===== config.mk =====
export PLATFORM = ihp-sg13g2
export DESIGN_NAME = ddr_ca_dly_ctrl
export DESIGN_NICKNAME = d
export VERILOG_FILES = /design/src/rtl/ddr_dly_pkg.sv /design/src/rtl/ddr_dly_tap_regs.sv /design/src/rtl/ddr_ca_dly_ctrl.sv
export SDC_FILE = /design/constraint.sdc
export NUM_CORES = 1
export LEC_CHECK = 0
export BUFFER_PORTS_ARGS = -buffer_cell sg13g2_buf_4
export CAP_MARGIN = 5
export CORE_MARGIN = 24
export CORE_UTILIZATION = 55
export CTS_BUF_LIST = sg13g2_buf_4
export CTS_CLUSTER_SIZE = 8
export DETAILED_ROUTE_END_ITERATION = 8
export PLACE_DENSITY = 0.86
export REMOVE_ABC_BUFFERS = 1
export SETUP_SLACK_MARGIN = 0.05
export SLEW_MARGIN = 20
export SYNTH_ARGS = -nofsm -noshare
export SYNTH_HDL_FRONTEND = slang
export SYNTH_HIERARCHICAL = 1
export SYNTH_SLANG_ARGS = --single-unit

===== constraint.sdc =====
create_clock -name FAB_CLK -period 3.74 [get_ports FAB_CLK]
set_clock_uncertainty 0.1 [all_clocks]
set_input_delay 0.561 -clock FAB_CLK [delete_from_list [all_inputs] [get_ports FAB_CLK]]
set_output_delay 0.561 -clock FAB_CLK [all_outputs]
set_load 0.02 [all_outputs]

===== src/rtl/ddr_dly_pkg.sv =====
// ddr_dly_pkg
// Shared types for the DDR command/address delay-line step controller:
// the request mode encoding, the controller FSM states and the
// DIRECTION polarity constant.
package ddr_dly_pkg;

    typedef enum logic [1:0] {
        MODE_SET    = 2'b00,
        MODE_INC    = 2'b01,
        MODE_DEC    = 2'b10,
        MODE_RELOAD = 2'b11
    } req_mode_e;

    typedef enum logic [2:0] {
        ST_INIT,
        ST_IDLE,
        ST_PREP,
        ST_MOVE,
        ST_SETTLE,
        ST_LOAD,
        ST_DONE
    } dly_state_e;

    localparam logic DIR_INC = 1'b1;

endpackage


===== src/rtl/ddr_dly_tap_regs.sv =====
// ddr_dly_tap_regs
// Per-lane current-tap register file.
//   clk, rst          : clock, synchronous active-high reset (taps -> INIT_TAP)
//   wr_en/wr_lane/wr_tap : single write port
//   act_lane/act_tap  : combinational read of the lane being operated on
//   rd_lane/rd_tap    : registered readback port, 0 for lanes >= NUM_LANES
module ddr_dly_tap_regs #(
    parameter int NUM_LANES = 16,
    parameter int TAP_W     = 8,
    parameter int LANE_W    = 4,
    parameter int INIT_TAP  = 1
) (
    input  logic              clk,
    input  logic              rst,
    input  logic              wr_en,
    input  logic [LANE_W-1:0] wr_lane,
    input  logic [TAP_W-1:0]  wr_tap,
    input  logic [LANE_W-1:0] act_lane,
    output logic [TAP_W-1:0]  act_tap,
    input  logic [LANE_W-1:0] rd_lane,
    output logic [TAP_W-1:0]  rd_tap
);

    localparam logic [TAP_W-1:0] INIT_T = TAP_W'(INIT_TAP);

    logic [TAP_W-1:0] taps [NUM_LANES];
    logic             wr_ok;
    logic             act_ok;
    logic             rd_ok;

    always_comb begin
        wr_ok  = 32'(wr_lane) < NUM_LANES;
        act_ok = 32'(act_lane) < NUM_LANES;
        rd_ok  = 32'(rd_lane) < NUM_LANES;
    end

    always_ff @(posedge clk) begin
        if (rst) begin
            taps <= '{default: INIT_T};
        end else if (wr_en && wr_ok) begin
            taps[wr_lane] <= wr_tap;
        end
    end

    always_comb begin
        act_tap = act_ok ? taps[act_lane] : '0;
    end

    // Write data is forwarded so the readback shows a new tap one cycle
    // after the cycle in which it is written.
    always_ff @(posedge clk) begin
        if (rst) begin
            rd_tap <= '0;
        end else if (!rd_ok) begin
            rd_tap <= '0;
        end else if (wr_en && wr_ok && (wr_lane == rd_lane)) begin
            rd_tap <= wr_tap;
        end else begin
            rd_tap <= taps[rd_lane];
        end
    end

endmodule


===== src/rtl/ddr_ca_dly_ctrl.sv =====
// ddr_ca_dly_ctrl
// Multi-lane delay-line step controller for the DDR CA IOD lanes.
// Takes SET/INC/DEC/RELOAD requests over REQ_VALID/REQ_READY, steps the
// selected lane's delay line one MOVE pulse at a time with SETTLE_CYC idle
// cycles after each pulse, tracks every lane's tap and latches IOD
// out-of-range events.
//   FAB_CLK, SYNC_RST        : clock, synchronous active-high reset
//   REQ_*                    : request channel (lane, mode, value)
//   DONE, DONE_ERR           : completion pulse and error qualifier
//   RD_LANE, RD_TAP          : registered tap readback
//   DELAY_LINE_*             : per-lane IOD delay-line controls / status
//   OOR_STICKY, OOR_CLR      : latched out-of-range flags and their clear
module ddr_ca_dly_ctrl
    import ddr_dly_pkg::*;
#(
    parameter int NUM_LANES  = 16,
    parameter int TAP_W      = 8,
    parameter int MAX_TAP    = 255,
    parameter int INIT_TAP   = 1,
    parameter int SETTLE_CYC = 4,
    localparam int LANE_W    = (NUM_LANES > 1) ? $clog2(NUM_LANES) : 1
) (
    input  logic                 FAB_CLK,
    input  logic                 SYNC_RST,
    input  logic                 REQ_VALID,
    output logic                 REQ_READY,
    input  logic [LANE_W-1:0]    REQ_LANE,
    input  logic [1:0]           REQ_MODE,
    input  logic [TAP_W-1:0]     REQ_VAL,
    output logic                 DONE,
    output logic                 DONE_ERR,
    input  logic [LANE_W-1:0]    RD_LANE,
    output logic [TAP_W-1:0]     RD_TAP,
    output logic [NUM_LANES-1:0] DELAY_LINE_MOVE,
    output logic [NUM_LANES-1:0] DELAY_LINE_DIRECTION,
    output logic [NUM_LANES-1:0] DELAY_LINE_LOAD,
    input  logic [NUM_LANES-1:0] DELAY_LINE_OUT_OF_RANGE,
    output logic [NUM_LANES-1:0] OOR_STICKY,
    input  logic                 OOR_CLR
);

    localparam int                CNT_W    = $clog2(SETTLE_CYC + 1);
    localparam logic [TAP_W-1:0]  MAX_T    = TAP_W'(MAX_TAP);
    localparam logic [TAP_W-1:0]  INIT_T   = TAP_W'(INIT_TAP);
    localparam logic [CNT_W-1:0]  CNT_LAST = CNT_W'(SETTLE_CYC - 1);

    dly_state_e          state;
    req_mode_e           req_mode;
    req_mode_e           mode_q;
    logic [LANE_W-1:0]   lane_q;
    logic                dir_q;
    logic                err_q;
    logic [TAP_W-1:0]    steps_left;
    logic [CNT_W-1:0]    cnt;

    logic [NUM_LANES-1:0] move_r, dir_r, load_r, sticky_r;
    logic                 ready_r, done_r, done_err_r;

    logic [LANE_W-1:0]   act_lane;
    logic [TAP_W-1:0]    act_tap;
    logic                tap_we;
    logic [TAP_W-1:0]    tap_wdata;
    logic                last_settle;
    logic                oor_act;
    logic                req_lane_ok;
    logic [TAP_W-1:0]    acc_tgt, acc_n;
    logic                acc_dir, acc_err;

    ddr_dly_tap_regs #(
        .NUM_LANES (NUM_LANES),
        .TAP_W     (TAP_W),
        .LANE_W    (LANE_W),
        .INIT_TAP  (INIT_TAP)
    ) u_tap_regs (
        .clk      (FAB_CLK),
        .rst      (SYNC_RST),
        .wr_en    (tap_we),
        .wr_lane  (lane_q),
        .wr_tap   (tap_wdata),
        .act_lane (act_lane),
        .act_tap  (act_tap),
        .rd_lane  (RD_LANE),
        .rd_tap   (RD_TAP)
    );

    // In IDLE the active read port looks at the requested lane so the step
    // count can be computed in the accept cycle.
    always_comb begin
        req_mode    = req_mode_e'(REQ_MODE);
        act_lane    = (state == ST_IDLE) ? REQ_LANE : lane_q;
        req_lane_ok = 32'(REQ_LANE) < NUM_LANES;
        last_settle = (state == ST_SETTLE) && (cnt == CNT_LAST);
        oor_act     = DELAY_LINE_OUT_OF_RANGE[lane_q];
        tap_we      = last_settle && ((mode_q == MODE_RELOAD) || !oor_act);
        if (mode_q == MODE_RELOAD)
            tap_wdata = INIT_T;
        else if (dir_q == DIR_INC)
            tap_wdata = act_tap + TAP_W'(1);
        else
            tap_wdata = act_tap - TAP_W'(1);
    end

    // Step count, direction and saturation error for the incoming request.
    always_comb begin
        acc_tgt = act_tap;
        acc_n   = '0;
        acc_dir = DIR_INC;
        acc_err = 1'b0;
        case (req_mode)
            MODE_SET: begin
                if (REQ_VAL > MAX_T) begin
                    acc_tgt = MAX_T;
                    acc_err = 1'b1;
                end else begin
                    acc_tgt = REQ_VAL;
                end
                if (acc_tgt >= act_tap) begin
                    acc_dir = DIR_INC;
                    acc_n   = acc_tgt - act_tap;
                end else begin
                    acc_dir = ~DIR_INC;
                    acc_n   = act_tap - acc_tgt;
                end
            end
            MODE_INC: begin
                acc_dir = DIR_INC;
                if (REQ_VAL > (MAX_T - act_tap)) begin
                    acc_n   = MAX_T - act_tap;
                    acc_err = 1'b1;
                end else begin
                    acc_n = REQ_VAL;
                end
            end
            MODE_DEC: begin
                acc_dir = ~DIR_INC;
                if (REQ_VAL > act_tap) begin
                    acc_n   = act_tap;
                    acc_err = 1'b1;
                end else begin
                    acc_n = REQ_VAL;
                end
            end
            default: begin
                acc_n = '0;
            end
        endcase
    end

    always_ff @(posedge FAB_CLK) begin
        if (SYNC_RST) begin
            state      <= ST_INIT;
            mode_q     <= MODE_SET;
            lane_q     <= '0;
            dir_q      <= DIR_INC;
            err_q      <= 1'b0;
            steps_left <= '0;
            cnt        <= '0;
            move_r     <= '0;
            dir_r      <= '0;
            load_r     <= '0;
            sticky_r   <= '0;
            ready_r    <= 1'b0;
            done_r     <= 1'b0;
            done_err_r <= 1'b0;
        end else begin
            move_r     <= '0;
            load_r     <= '0;
            done_r     <= 1'b0;
            done_err_r <= 1'b0;
            // A set issued later in this block overrides the clear.
            if (OOR_CLR)
                sticky_r <= '0;

            case (state)
                ST_INIT: begin
                    // First cycle raises LOAD on all lanes, second enters IDLE.
                    if (load_r == '0) begin
                        load_r <= '1;
                    end else begin
                        ready_r <= 1'b1;
                        state   <= ST_IDLE;
                    end
                end
                ST_IDLE: begin
                    if (REQ_VALID) begin
                        ready_r    <= 1'b0;
                        lane_q     <= REQ_LANE;
                        mode_q     <= req_mode;
                        dir_q      <= acc_dir;
                        err_q      <= acc_err;
                        steps_left <= acc_n;
                        if (!req_lane_ok) begin
                            done_r     <= 1'b1;
                            done_err_r <= 1'b1;
                            state      <= ST_DONE;
                        end else if (req_mode == MODE_RELOAD) begin
                            load_r[REQ_LANE] <= 1'b1;
                            state            <= ST_LOAD;
                        end else if (acc_n == '0) begin
                            done_r     <= 1'b1;
                            done_err_r <= acc_err;
                            state      <= ST_DONE;
                        end else begin
                            dir_r[REQ_LANE] <= acc_dir;
                            state           <= ST_PREP;
                        end
                    end
                end
                ST_PREP: begin
                    move_r[lane_q] <= 1'b1;
                    state          <= ST_MOVE;
                end
                ST_MOVE, ST_LOAD: begin
                    cnt   <= '0;
                    state <= ST_SETTLE;
                end
                ST_SETTLE: begin
                    if (cnt != CNT_LAST) begin
                        cnt <= cnt + CNT_W'(1);
                    end else if (mode_q == MODE_RELOAD) begin
                        done_r <= 1'b1;
                        state  <= ST_DONE;
                    end else if (oor_act) begin
                        sticky_r[lane_q] <= 1'b1;
                        done_r           <= 1'b1;
                        done_err_r       <= 1'b1;
                        state            <= ST_DONE;
                    end else if (steps_left == TAP_W'(1)) begin
                        done_r     <= 1'b1;
                        done_err_r <= err_q;
                        state      <= ST_DONE;
                    end else begin
                        steps_left     <= steps_left - TAP_W'(1);
                        move_r[lane_q] <= 1'b1;
                        state          <= ST_MOVE;
                    end
                end
                ST_DONE: begin
                    ready_r <= 1'b1;
                    state   <= ST_IDLE;
                end
                default: begin
                    state <= ST_INIT;
                end
            endcase
        end
    end

    always_comb begin
        REQ_READY            = ready_r;
        DONE                 = done_r;
        DONE_ERR             = done_err_r;
        DELAY_LINE_MOVE      = move_r;
        DELAY_LINE_DIRECTION = dir_r;
        DELAY_LINE_LOAD      = load_r;
        OOR_STICKY           = sticky_r;
    end

endmodule


==> results of run 1 <==
Yosys cell counts, types with 2 or more instances:
cell,number
buf_16,3
or4_1,6
nand3b_1,8
nor2_2,10
or3_1,6
nand2_2,3
nor2b_1,39
nor2_1,92
xor2_1,10
a22oi_1,42
nor2b_2,2
o21ai_1,66
nand2_1,298
a221oi_1,27
buf_4,18
nand3_1,46
nor3_1,29
or2_1,15
buf_8,16
nand2b_1,52
mux2_1,12
nor4_1,17
nor3_2,8
dfrbpq_1,225
nand4_1,15
a21oi_1,180
and2_1,27
tiehi,2
and4_1,5
buf_1,80
xnor2_1,14
inv_1,34
mux4_1,77
and3_1,3
buf_2,25
a21o_1,11
nand2b_2,2
flip-flops by register name, summed over array words and instances, names as in the netlist:
register and count:
DELAY_LINE_MOVE 16, DONE_ERR 1, OOR_STICKY 16, err_q 1, state 3, cnt 3, steps_left 8, REQ_READY 1
DELAY_LINE_LOAD 16, DONE 1, DELAY_LINE_DIRECTION 16, u_tap_regs/taps 128, lane_q 4, u_tap_regs/rd_tap 8, dir_q 1, mode_q 2
critical path: cells and delay by family, from the launching register on:
family	cells	cell delay (ns)
xor gates and xnor gates	1	0.17
buffers and inverters	7	0.75
muxes	3	0.71
DFF	1	0.20
AOI/OAI and AO/OA	4	0.74
and+or+nand+nor	6	0.82
worst max-delay path by stage:
| stage | to | slack (ns) | depth (start not counted) |
|---|---|---|---|
| floorplan | DONE$_SDFF_PP0_ | -0.81 | 16 |
| global placement | DELAY_LINE_DIRECTION[3]$_SDFFE_PP0P_ | 0.04 | 19 |
| detailed placement | DELAY_LINE_DIRECTION[2]$_SDFFE_PP0P_ | -0.08 | 21 |
| CTS | DELAY_LINE_DIRECTION[2]$_SDFFE_PP0P_ | 0.07 | 22 |
| global route | DELAY_LINE_DIRECTION[2]$_SDFFE_PP0P_ | -0.06 | 22 |
| finish | DELAY_LINE_DIRECTION[10]$_SDFFE_PP0P_ | 0.09 | 21 |
power groups by stage:
stage	logic, mW	registers [mW]	clock network, mW
2_1_floorplan	0.783	3.40	0
3_3_place_gp	1.14	3.37	0
3_5_place_dp	1.16	3.37	0
4_1_cts	1.18	3.33	1.11
5_1_grt	1.31	3.33	1.20
6_report	1.24	3.33	1.11
cell families after synthesis:
logic type                Yosys count  share of synthesized area
xor gates and xnor gates           24                    0.01374
buffers and inverters             176                    0.06971
AOI/OAI and AO/OA                 328                     0.1281
muxes                              89                     0.1243
other                               2                  0.0005725
DFF                               225                     0.4348
and+or+nand+nor                   685                     0.2288
layout by cell type, fill, tap and decap left out, types with 11 or more instances in the layout:
master | netlist | final
a21o_1 | 11 | 11
a21oi_1 | 180 | 180
a221oi_1 | 27 | 27
a22oi_1 | 42 | 42
and2_1 | 27 | 27
buf_1 | 80 | 179
buf_2 | 25 | 16
buf_4 | 18 | 167
dfrbpq_1 | 225 | 224
inv_1 | 34 | 51
mux4_1 | 77 | 77
nand2_1 | 298 | 296
nand2b_1 | 52 | 52
nand3_1 | 46 | 46
nand4_1 | 15 | 15
nor2_1 | 92 | 90
nor2_2 | 10 | 12
nor2b_1 | 39 | 36
nor3_1 | 29 | 27
nor4_1 | 17 | 12
o21ai_1 | 66 | 66
or2_1 | 15 | 15
tiehi | 2 | 225
xnor2_1 | 14 | 14
what timing repair did:
| item | in CTS | in global routing |
|---|---|---|
| setup endpoints to repair | 19 | 24 |
| pin swaps | 1 | 18 |
| setup buffers | 2 | 36 |
| gates resized for setup | 4 | 30 |
layout make-up:
| cell class | count | area share |
|---|---|---|
| Inverter | 34 | 0.006269 |
| Multi-Input combinational cell | 1126 | 0.4243 |
| Tie cell | 225 | 0.05477 |
| Sequential cell | 225 | 0.3698 |
| Clock inverter | 24 | 0.004991 |
| Timing Repair Buffer | 324 | 0.1161 |
| Clock buffer | 49 | 0.02386 |
metal layers:
metal,track usage,vias to the layer above,part of all wire
Metal5,0.0004500,-,0.0031
Metal4,0.007076,15,0.096
Metal3,0.1603,868,0.41
Metal2,0.2859,6287,0.49
Metal1,-,6329,-
stage by stage:
| stage | utilization | cell area, sq um | hold WS (ns) | std cells |
|---|---|---|---|---|
| after floorplan | - | 25390 | 0.1679 | 1610 |
| after global routing | 0.6564 | 29810 | 0.1981 | 2007 |
| after CTS | 0.6475 | 29410 | 0.1946 | 1971 |
| after detailed placement | 0.6271 | 28480 | 0.1824 | 1896 |
| final | 0.6564 | 29810 | 0.1907 | 2007 |
| after global placement | 0.6271 | 28480 | 0.1809 | 1896 |
==> metrics.yaml, run 1 <==
yosys_warnings: 4
hp-start: "REQ_READY$_SDFFE_PP0P_"
ys_seq_area_frac: 0.4348
drive_above_1_share: 0.1231
fin_crit_ns: 3.649
drtPass1Iterations: 5
boundaryPins: 113
yosysTopAreaCell: "dfrbpq_1"
htreeDepth: 3
cts_root_buf: "buf_4"
metal3_length_mm: 24.63
ant_nets: 0
timing.rr.start: "state[1]$_SDFFE_PP0P_"
gp_congestion: 0.5679
max_stage_delay_ns: 0.29
switchingPower_mw: 1.226
dp.final_hpwl_mm: 46.21
setup_slack_ns: 0.09096
cp_cell_sequence: "nor2_2 > nand2_2 > buf_8 > mux2_2 > buf_8 > buf_8 > mux4_1 > mux4_1 > buf_2 > xor2_1 > buf_1 > nor4_2 > a221oi_1 > a21oi_2 > o21ai_1 > nand4_1 > or4_1 > or4_1 > buf_4 > buf_2 > a221oi_1"
setup_viol: 0
slew_violations: 0
taps: 0
synth_ff_type: "dfrbpq_1"
reg2reg_depth: 21
postSynthAreaPerCell_sq_um: 16.58
hold_viol_final: 0
grt_pass1_wl_mm: 89.69
drv_fanout: 0
grt_pass1_vias: 12370
slew_headroom: 0.7870
route.metal4.wl_mm: 5.803
ff2ff_setup_slack_ns: 0.09
netlist.area_leader.share: 0.4348
hold_depth: 2
dp_worst_setup_slack_ns: -0.07790
max_freq_mhz: 274.0
hold_end: "REQ_READY$_SDFFE_PP0P_"
worstSetupPathType: "register to register"
drv_cap: 0
clock_latency_ns: 0.39
final.period_utilization: 0.9757
clkTransAtPathRegs_ns: 0.05
rows: 56
sw_frac_of_total: 0.2159
power.internal_mw: 4.452
multi_input_area_sq_mm: 0.01265
die_area_sq_mm: 0.06901
track_usage: 0.1099
num-fill-cells: 2138
drt_iter0_drc: 985
remaining_drc_errors: 0
cts.sinks: 225
initial_core_util: 0.5582
cts_tree: "built"
start_kind: "register"
die_h_um: 262.7
cellPowerDensity_mw_per_mm2: 190.5
nNetsFinal: 2022
wl_mm: 60.43
worst_pin_slew_ns: 0.5340
critPathMaxFanout: 7
cp.required_ns: 3.86
area_delta_synth_final_pct: 17.58
irDropWorstVdd_v: 0.004348
synth.distinct_cells: 41
clkPwrFrac: 0.196
cts_buffers: 48
p_comb_frac: 0.218
hold_path_class: "register to register"
postSynthCellCount: 1529
viasPerCell: 6.726
synth_area_leaders: "dfrbpq_1 43%, mux4_1 12%, nand2_1 8.5%"
synth-seq-cells: 225
gr-total-overflow: 0
endpoint_kind: "register"
core_sq_mm: 0.04542
diodes: 0
seq_area_sq_mm: 0.01102
cts_hold_buf: 0
critical_path.most_common_cell: "buf_8"
dr_total_vias: 13500
status: "finished clean"
leakage_nw: 1143
wl_per_cell_um: 30.11
wl_metal2_mm: 29.81
p_seq_frac: 0.586
r2r-end: "DELAY_LINE_DIRECTION[10]$_SDFFE_PP0P_"
grt_max_degree: 9
netlist_area_sq_mm: 0.02535
arrival_ns: 3.77
antenna_found_initial: 0
clk_path_buf_depth: 3
die_x_um: 262.7
cp-startpoint: "state[1]$_SDFFE_PP0P_"
tns_ns: 0
finalPower_mw: 5.679
port_buffers: 112
crit_slowest_cell: "mux4_1"
(Power assumes the default switching activity.)
==> run 2: changes to the inputs <==
- CAP_MARGIN: 5 -> unset
- CELL_PAD_IN_SITES_DETAIL_PLACEMENT: unset -> 0
- CELL_PAD_IN_SITES_GLOBAL_PLACEMENT: unset -> 1
- CORE_ASPECT_RATIO: unset -> 1.75
- CORE_UTILIZATION: 55 -> 45
==> run 2 against run 1 <==
Sequential power barely moved. Via count fell by 2.5%. Core utilization fell by 12 points. Largest power group unchanged. Total power fell by 0.91%. Die area rose by 19%. Critical endpoint is now DELAY_LINE_DIRECTION[6]$_SDFFE_PP0P_. Combinational power fell by 3%. Count of clock-buffer cells in the layout did not move.
==> metrics.yaml, run 2 (synthesis results as in run 1) <==
endpoint_kind: "register"
hold_viol_final: 0
start_kind: "register"
cts_tree: "built"
clkTransAtPathRegs_ns: 0.05
die_area_sq_mm: 0.08233
boundaryPins: 113
worst_pin_slew_ns: 0.4613
wl_metal2_mm: 34.15
final_common_cell: "nand2_1"
finalPower_mw: 5.628
remaining_drc_errors: 0
hold_path_class: "register to register"
final.period_utilization: 0.9535
drt_iter0_drc: 1012
rows: 82
reg2reg_depth: 21
drv_cap: 0
dpl-instance-area_sq_mm: 0.02852
cts_buffers: 44
clock_latency_ns: 0.43
dp.final_hpwl_mm: 51.48
grt_pass1_wl_mm: 91.43
nNetsFinal: 2026
status: "finished clean"
arrival_ns: 3.73
cp_top_family: "simple AND/OR/NAND/NOR gates"
ant_nets: 0
cp_cell_sequence: "nor2_2 > nand2_2 > mux2_2 > buf_8 > buf_1 > mux4_1 > mux4_1 > buf_1 > nor2_2 > a21o_1 > a22oi_1 > a221oi_1 > buf_2 > a21oi_2 > o21ai_1 > nand4_1 > or4_1 > or4_1 > buf_8 > buf_1 > a221oi_1"
wl_mm: 63.30
num-fill-cells: 3123
diodes: 0
die_x_um: 227.4
cp.required_ns: 3.91
worstSetupPathType: "register to register"
critPathMaxFanout: 8
gr-total-overflow: 0
track_usage: 0.09879
max_freq_mhz: 280.4
cts.sinks: 225
cts_root_buf: "buf_4"
setup_viol: 0
ff2ff_setup_slack_ns: 0.17
critPathBufInv: 6
clk_path_buf_depth: 3
taps: 0
critical_path.most_common_cell: "buf_1"
grt_max_degree: 9
fin_area_sq_mm: 0.02974
crit_cells: 21
metal3_length_mm: 21.89
dr_total_vias: 13160
gp_congestion: 0.5707
fin_crit_ns: 3.566
area_delta_synth_final_pct: 17.29
rsz0062_at_grt: "true"
slew_violations: 0
drv_fanout: 0
grt_pass1_vias: 12060
htreeDepth: 3
drtPass1Iterations: 5
initial_core_util: 0.4569
irDropWorstVdd_v: 0.004927
die_h_um: 362.0
hold_depth: 1
largest_reg_flops: 128
crit_slowest_cell: "mux4_1"
max_stage_delay_ns: 0.31
wl_per_cell_um: 31.53
port_buffers: 112
antenna_found_initial: 0
leakage_nw: 1738
drive_above_1_share: 0.1210
core_sq_mm: 0.05550
layout.cells.most_common_list: "297 x nand2_1, 225 x tiehi, 224 x dfrbpq_1"
cellPowerDensity_mw_per_mm2: 189.2
postLayoutCoreUtil: 0.5359
route.metal4.wl_mm: 7.250
slew_headroom: 0.8160
viasPerCell: 6.554
largest_register: "u_tap_regs/taps"
## run 2: cell types whose count changed in the layout (fill, tap and decap cells not counted), sizes merged
cell,before,now
buf,373,381
inv,58,51
## run 2: what timing repair did
action | 4_1_cts | 5_1_grt
gates cloned | 0 | 0
gates resized for setup | 6 | 23
hold buffers | 0 | 0
pin swaps | 2 | 20
setup buffers | 4 | 28
endpoints found under the setup margin | 19 | 19
## run 2: final cells by class
class                           instances  area (sq um)  area share
Multi-Input combinational cell       1126         12620      0.4244
Sequential cell                       225         11020      0.3707
Timing Repair Buffer                  332          3455      0.1162
Tie cell                              225          1633     0.05491
Clock buffer                           49         711.2     0.02392
Inverter                               34         185.1    0.006223
Clock inverter                         17         108.9    0.003661
## run 2: through the flow
| stage | setup WS (ns) | setup TNS, ns | hold WS [ns] | instances |
|---|---|---|---|---|
| 2_1_floorplan | -0.8140 | -17.44 | 0.1679 | 1610 |
| 5_1_grt | -0.009776 | -0.02254 | 0.1534 | 2008 |
| 6_report | 0.1739 | 0 | 0.1947 | 2008 |
| 3_3_place_gp | -0.1232 | -1.692 | 0.1809 | 1910 |
| 3_5_place_dp | -0.1978 | -3.192 | 0.1834 | 1910 |
| 4_1_cts | 0.05053 | 0 | 0.1910 | 1980 |
## run 2: routing by layer
layer	track usage	vias to the layer above	share of wire
Metal5	0	-	0.000063
Metal4	0.02222	2	0.11
Metal3	0.1174	696	0.35
Metal2	0.2741	6122	0.54
Metal1	-	6341	-
## run 2: final timing paths
path                         start                              endpoint
max          state[1]$_SDFFE_PP0P_  DELAY_LINE_DIRECTION[6]$_SDFFE_PP0P_
min            cnt[2]$_SDFFE_PP0P_                   cnt[2]$_SDFFE_PP0P_
max reg2reg  state[1]$_SDFFE_PP0P_  DELAY_LINE_DIRECTION[6]$_SDFFE_PP0P_
min reg2reg    cnt[2]$_SDFFE_PP0P_                   cnt[2]$_SDFFE_PP0P_
## run 2: where the power goes
group          internal, mW  switching (mW)  total (mW)
clock network         0.500           0.599        1.10
registers              3.30          0.0243        3.33
logic                 0.607           0.594        1.20
